### src/rtl/uart_rx.sv
// uart_rx: 8-bit asynchronous serial receiver, 1 start bit, 1 stop bit, LSB first.
// Optional even-parity bit after data bit 7, enabled by defining UART_RX_PARITY_EN.
// CLKS_PER_BIT must be even and >= 4; sampling happens mid-bit.
module uart_rx #(
  parameter int unsigned CLKS_PER_BIT = 16
) (
  input  logic       clk,
  input  logic       reset,
  input  logic       rx_pin,
  output logic [7:0] rx_data,
  output logic       rx_valid,
  output logic       rx_busy,
  output logic       frame_err,
  output logic       parity_err
);

  localparam int unsigned CntW = (CLKS_PER_BIT > 1) ? $clog2(CLKS_PER_BIT) : 1;
  localparam logic [CntW-1:0] CntLast = CntW'(CLKS_PER_BIT - 1);
  localparam logic [CntW-1:0] CntHalf = CntW'(CLKS_PER_BIT / 2 - 1);
  localparam logic [CntW-1:0] CntZero = '0;
  localparam logic [CntW-1:0] CntOne  = CntW'(1);

  typedef enum logic [2:0] {
    StIdle     = 3'd0,
    StStart    = 3'd1,
    StData     = 3'd2,
    StStop     = 3'd3,
    StWaitHigh = 3'd4
`ifdef UART_RX_PARITY_EN
    ,
    StParity   = 3'd5
`endif
  } state_e;

  state_e state_q, state_d;

  logic            rx_meta_q;
  logic            rxs;
  logic [CntW-1:0] cnt_q, cnt_d;
  logic [2:0]      bit_idx_q, bit_idx_d;
  logic [7:0]      shift_q, shift_d;
  logic [7:0]      data_q, data_d;
  logic            valid_q, valid_d;
  logic            ferr_q, ferr_d;
  logic            perr_q, perr_d;
  logic            bit_hit;
  logic            start_hit;
  logic            par_bad;

`ifdef UART_RX_PARITY_EN
  logic par_q, par_d;
  // Even parity: data bits plus parity bit must hold an even number of ones.
  assign par_bad = ^{shift_q, par_q};
`else
  assign par_bad = 1'b0;
`endif

  assign bit_hit   = (cnt_q == CntLast);
  assign start_hit = (cnt_q == CntHalf);

  // Two-flop synchronizer; flops reset high so a line held low is seen only once filled.
  always_ff @(posedge clk or negedge reset) begin
    if (!reset) begin
      rx_meta_q <= 1'b1;
      rxs       <= 1'b1;
    end else begin
      rx_meta_q <= rx_pin;
      rxs       <= rx_meta_q;
    end
  end

  // State register.
  always_ff @(posedge clk or negedge reset) begin
    if (!reset) begin
      state_q <= StIdle;
    end else begin
      state_q <= state_d;
    end
  end

  // Next-state logic.
  always_comb begin
    state_d = state_q;
    unique case (state_q)
      StIdle: begin
        if (!rxs) state_d = StStart;
      end
      StStart: begin
        // A start bit that is high again by mid-bit is a glitch.
        if (start_hit) state_d = rxs ? StIdle : StData;
      end
      StData: begin
        if (bit_hit && (bit_idx_q == 3'd7)) begin
`ifdef UART_RX_PARITY_EN
          state_d = StParity;
`else
          state_d = StStop;
`endif
        end
      end
`ifdef UART_RX_PARITY_EN
      StParity: begin
        if (bit_hit) state_d = StStop;
      end
`endif
      StStop: begin
        if (bit_hit) state_d = rxs ? StIdle : StWaitHigh;
      end
      StWaitHigh: begin
        // Hold here through a break so it produces a single frame_err.
        if (rxs) state_d = StIdle;
      end
      default: state_d = StIdle;
    endcase
  end

  // Datapath next-state: bit timing, shift register and registered output pulses.
  always_comb begin
    cnt_d     = cnt_q;
    bit_idx_d = bit_idx_q;
    shift_d   = shift_q;
    data_d    = data_q;
    valid_d   = 1'b0;
    ferr_d    = 1'b0;
    perr_d    = 1'b0;
`ifdef UART_RX_PARITY_EN
    par_d     = par_q;
`endif
    unique case (state_q)
      StIdle: begin
        cnt_d     = CntZero;
        bit_idx_d = 3'd0;
      end
      StStart: begin
        cnt_d = start_hit ? CntZero : (cnt_q + CntOne);
      end
      StData: begin
        if (bit_hit) begin
          cnt_d     = CntZero;
          shift_d   = {rxs, shift_q[7:1]};
          bit_idx_d = bit_idx_q + 3'd1;
        end else begin
          cnt_d = cnt_q + CntOne;
        end
      end
`ifdef UART_RX_PARITY_EN
      StParity: begin
        if (bit_hit) begin
          cnt_d = CntZero;
          par_d = rxs;
        end else begin
          cnt_d = cnt_q + CntOne;
        end
      end
`endif
      StStop: begin
        if (bit_hit) begin
          cnt_d = CntZero;
          // Frame error wins over parity error; either one leaves rx_data alone.
          if (!rxs) begin
            ferr_d = 1'b1;
          end else if (par_bad) begin
            perr_d = 1'b1;
          end else begin
            valid_d = 1'b1;
            data_d  = shift_q;
          end
        end else begin
          cnt_d = cnt_q + CntOne;
        end
      end
      StWaitHigh: begin
        cnt_d = CntZero;
      end
      default: begin
        cnt_d     = CntZero;
        bit_idx_d = 3'd0;
      end
    endcase
  end

  // Datapath registers.
  always_ff @(posedge clk or negedge reset) begin
    if (!reset) begin
      cnt_q     <= CntZero;
      bit_idx_q <= 3'd0;
      shift_q   <= 8'h00;
      data_q    <= 8'h00;
      valid_q   <= 1'b0;
      ferr_q    <= 1'b0;
      perr_q    <= 1'b0;
    end else begin
      cnt_q     <= cnt_d;
      bit_idx_q <= bit_idx_d;
      shift_q   <= shift_d;
      data_q    <= data_d;
      valid_q   <= valid_d;
      ferr_q    <= ferr_d;
      perr_q    <= perr_d;
    end
  end

`ifdef UART_RX_PARITY_EN
  // Captured parity bit.
  always_ff @(posedge clk or negedge reset) begin
    if (!reset) begin
      par_q <= 1'b0;
    end else begin
      par_q <= par_d;
    end
  end
`endif

  // Output logic.
  always_comb begin
    rx_busy    = (state_q != StIdle);
    rx_data    = data_q;
    rx_valid   = valid_q;
    frame_err  = ferr_q;
    parity_err = perr_q;
  end

  pulse_excl_a: assert property (@(posedge clk) disable iff (!reset)
    $onehot0({rx_valid, frame_err, parity_err}));

  valid_one_cycle_a: assert property (@(posedge clk) disable iff (!reset)
    rx_valid |=> !rx_valid);

  ferr_one_cycle_a: assert property (@(posedge clk) disable iff (!reset)
    frame_err |=> !frame_err);

  idle_not_busy_a: assert property (@(posedge clk) disable iff (!reset)
    (state_q == StIdle) |-> !rx_busy);

endmodule

### config.mk
export PLATFORM = ihp-sg13g2
export DESIGN_NAME = uart_rx
export DESIGN_NICKNAME = d
export VERILOG_FILES = /design/src/rtl/uart_rx.sv
export SDC_FILE = /design/constraint.sdc
export NUM_CORES = 1
export LEC_CHECK = 0
export BUFFER_PORTS_ARGS = -buffer_cell sg13g2_buf_2
export CAP_MARGIN = 20
export CORE_MARGIN = 24
export CORE_UTILIZATION = 30
export CTS_BUF_LIST = sg13g2_buf_4
export CTS_CLUSTER_DIAMETER = 40
export DETAILED_ROUTE_END_ITERATION = 10
export PLACE_DENSITY = 0.48
export REMOVE_ABC_BUFFERS = 1
export SETUP_SLACK_MARGIN = 0.2
export SLEW_MARGIN = 20
export SYNTH_ARGS = -nofsm -noshare
export SYNTH_HDL_FRONTEND = slang
export SYNTH_SLANG_ARGS = --single-unit
### constraint.sdc
create_clock -name clk -period 2.5 [get_ports clk]
set_clock_uncertainty 0.1 [all_clocks]
set_input_delay 0.5 -clock clk [delete_from_list [all_inputs] [get_ports clk]]
set_output_delay 0.5 -clock clk [all_outputs]
set_load 0.02 [all_outputs]
# Word-level counts from Yosys, hierarchy flattened
# Cells that the tools add are included.
[word_totals]
register_bits = 30
latch_bits = 0
word_cells = 53
inputBits = 3
rom_bits = 0
memories = 0
ram_bits = 0
output_inout_bits = 12
[op_classes]
bitwise = 1
addsub = 2
div = 0
muxes = 19
multipliers = 0
magnitude_cmp = 0
eq_ne = 13
reduce_logical = 9
shifts = 0
[ops]
columns = ["cell", "n"]
rows = [
  ["3-bit two-way mux", 7],
  ["3-bit case mux with 5 select lines", 1],
  ["2-bit inequality test (second input constant)", 6],
  ["4-bit two-way mux", 2],
  ["4-bit case mux with 2 select lines", 1],
  ["3-bit by 2-bit equality test with 1-bit output (second input constant)", 2],
  ["3-bit equality test (second input constant)", 2],
  ["1-bit two-way mux", 6],
  ["3-bit case mux with 2 select lines", 1],
  ["5-bit AND reduction", 1],
  ["4-bit by 1-bit adder with 4-bit output (second input constant)", 1],
  ["4-bit by 3-bit equality test with 1-bit output (second input constant)", 1],
  ["4-bit equality test (second input constant)", 1],
  ["2-bit AND reduction", 2],
  ["3-bit by 1-bit adder with 3-bit output (second input constant)", 1],
  ["3-bit by 1-bit equality test with 1-bit output (second input constant)", 1],
  ["3-bit zero test", 1],
  ["3-bit AND reduction", 1],
  ["3-bit nonzero test", 1],
  ["3-bit OR reduction", 1],
  ["2-bit two-way mux", 1],
  ["2-bit OR reduction", 1],
  ["1-bit logical AND", 1],
  ["1-bit inverter", 1],
]

# Depth between registers and ports, before layout
[logic_depth]
ltp_word = 4
mapped_depth = 5
depth_no_buf = 3

# Least setup slack after synthesis
# OpenSTA, ideal clock, no wires.
[synth_path]
kind = "register -> output"
startpoint = "register state_q[0]"
endpoint = "output rx_busy"
path_slack_ns = 1.205
arrival_ns = 0.695
path_buffers = 1
required_ns = 1.900
path_stages_with_launch = 4
path_cell_list = "dfrbpq_1 -> buf_1 -> nor2_1 -> nand2_1"
[synth_via]
elab_chain_len = 1
[synth_rtl]
columns = ["item", "line", "source"]
rows = [
  ["from (decl)", "35", "state_e state_q, state_d;"],
  ["from (signal assigned)", "75", "state_q <= StIdle;"],
  ["from (signal assigned)", "77", "state_q <= state_d;"],
  ["3-bit nonzero test", "216", "rx_busy = (state_q != StIdle);"],
  ["to (decl)", "12", "output logic rx_busy,"],
]
# Every way passes these cells.

# Final worst setup path
[layout_path]
startpoint = "register state_q[1]"
endpoint = "output rx_busy"
# The elaborated chain is that of the path after synthesis.

==> impl_metrics.yaml <==
run_status:
  status: "finished clean"
worst_setup_path:
  cp_max_fo: 8
  timing.setup.critical_path_class: "flip-flop to primary output"
  cp.arrival_ns: 0.93
  crit_path_end_kind: "primary output"
  cp.required_ns: 1.90
  start_kind: "flip-flop"
synth:
  ys_types: 24
  synthCells: 114
  avgSynthCellArea_um2: 21.23
  synth-xor-area-share_pct: 2.399
  synth_area_um2: 2420
  yosys.area.top_type: "dfrbpq_1"
  ys_warn_count: 1
  synthMuxAreaShare_pct: 12.74
  seq_area_frac_synth_pct: 60.72
  synthSimpleGateAreaFrac_pct: 16.34
  ys_top_cells_by_area: "dfrbpq_1 (61%), mux2_1 (13%), nand4_1 (4.0%)"
  synth_compound_area_share_pct: 4.496
  ys_ff_latch: 30
  synth_comb_area_leader: "simple AND/OR/NAND/NOR gates"
  synth.top_cell.area_share_pct: 60.72
floorplanning:
  start_util_pct: 31.02
  io_pins: 15
  die_w_um: 137.8
  num_tap_cells: 0
  fp.dieH_um: 137.8
  dieArea_um2: 18990
  rows: 23
  core_um2: 7804
timing:
  post-route-min-period_ns: 1.530
  tns_ns: 0
  worst_pin_slew_ns: 0.4866
  slew_headroom_pct: 80.60
  setup_viol: 0
  slew_viol_final: 0
  fin_crit_sh_pct: 61.20
  fmax_mhz: 653.6
  rsz0062_at_grt: "false"
  drv_fanout: 0
  hold_viol_final: 0
clocking:
  cts_resized: 0
  clk_path_buf_depth: 2
  path_clk_slew_ns: 0.04
  post-cts-setup-buffers: 0
  cts_root_buf: "buf_4"
  numCtsBuffers: 9
  cts_sinks: 30
  hold_buffers: 0
  clkLatencyLatePin_ns: 0.22
  tritoncts: "done"
  htree_levels: 3
power:
  p_leak_nw: 326.1
  power.density_nw_per_um2: 469.5
  peakVddDrop_mv: 2.197
global_routing:
  grt_max_degree: 9
  track_usage_pct: 2.919
  first_global_vias: 931
  antenna_found_initial: 0
  grt_pass1_wl_mm: 5.846
  grt_overflow: 0
route:
  route.detailed.drc: 0
  vias: 855
  ant_nets: 0
  vias_per_cell: 6.064
  postRouteWirelength_mm: 3.651
  drt-pass1-iter-count: 4
  first_iter_violations: 36
  metal4_length_um: 22
  metal2_length_mm: 2.035
  wl_per_cell_um: 25.89
  wl_metal3_mm: 1.593
worst_hold_path:
  hold_class: "flip-flop to flip-flop"
place:
  hpwlAfterDp_mm: 2.728
  gp_congestion: 0.4896
  port-buffer-count: 13
  dp_cells: 130
final_layout:
  diodes: 0
  mostFrequentLayoutCells: "dfrbpq_1 (30), mux2_1 (17), buf_2 (13)"
  final_common_cell: "dfrbpq_1"
  drive_gt1_share_pct: 17.02
  final_cells: 141
  fin_nets: 144
  area_delta_synth_final_pct: 11.54
flow_run:
  maxCapViolCount: 0
flip-flops by register name, indices dropped and copies added, names as in the netlist:
signal / count
bit_idx_q: 3
cnt_q: 4
rxs: 1
rx_valid: 1
shift_q: 8
state_q: 3
rx_data: 8
frame_err: 1
rx_meta_q: 1
metal layers:
metal | GRT usage, % | part of all wire (%) | vias up
Metal5 | 0 | 0 | -
Metal4 | 0 | 0.60 | 0
Metal3 | 4.597 | 44 | 5
Metal2 | 7.407 | 56 | 371
Metal1 | - | - | 479
report_power, final:
group / internal, mW / switching [mW]
clock network: 0.134 / 0.111
logic: 0.0967 / 0.119
registers: 0.753 / 0.0542
worst paths after layout:
path                            start         end  slack, ns  cells after the start
max in group asynchronous       reset  rx_data[6]       1.42                      3
min                         rx_meta_q         rxs       0.09                      0
min reg2reg                 rx_meta_q         rxs       0.09                      0
max reg2reg                  cnt_q[0]  rx_data[0]       1.07                      3
min in group asynchronous       reset   frame_err       0.41                      1
max                        state_q[1]     rx_busy       0.97                      3
metrics by stage:
step                      hold slack [ns]  power, mW  cell area, µm²  setup WS (ns)  utilization, %
after floorplan                   0.08358     0.9613            2375          1.233               -
after global placement            0.08670      1.025            2558          1.055           32.78
after detailed placement          0.08422      1.032            2558          1.029           32.78
after CTS                         0.09400      1.280            2700         0.9423           34.60
after global routing              0.09901      1.335            2700         0.8696           34.60
final                             0.09355      1.268            2700         0.9700           34.60
worst max-delay path, cell delays in order, from the launching register on:
cell and delay [ns]:
dfrbpq_1 0.19, nor2_1 0.29, nand2_1 0.11, buf_2 0.11
cell type report:
cell class | instances | area (µm²)
fill | 520 | 5104
sequential | 30 | 1470
multi-input combinational | 72 | 870.9
timing repair buffer | 22 | 183.3
clock buffer | 9 | 130.6
inverter | 5 | 27.22
clock inverter | 2 | 10.89
tie | 1 | 7.258
Yosys cell counts:
cell and number:
and2_1 2, nor4_1 1, xor2_1 3, nand2_1 9
nor4_2 2, buf_2 1, inv_1 5, nand3b_1 2
nand3_1 3, dfrbpq_1 30, mux2_1 17, a22oi_1 1
or2_1 1, nand4_1 9, nor2_1 4, and4_1 1
xnor2_1 1, a21oi_1 3, nor3_1 3, nor2b_1 3
a21o_1 2, tielo 1, o21ai_1 5, buf_1 5
logic make-up (layout without fill, tap and decap cells):
group                  Yosys count  in the layout
buffers and inverters           11             38
AO/OA/AOI/OAI                   11             11
flip-flops                      30             30
AND/OR/NAND/NOR                 40             40
multiplexers                    17             17
XOR/XNOR                         4              4
other                            1              1
Power figures use the tool's default switching activity.
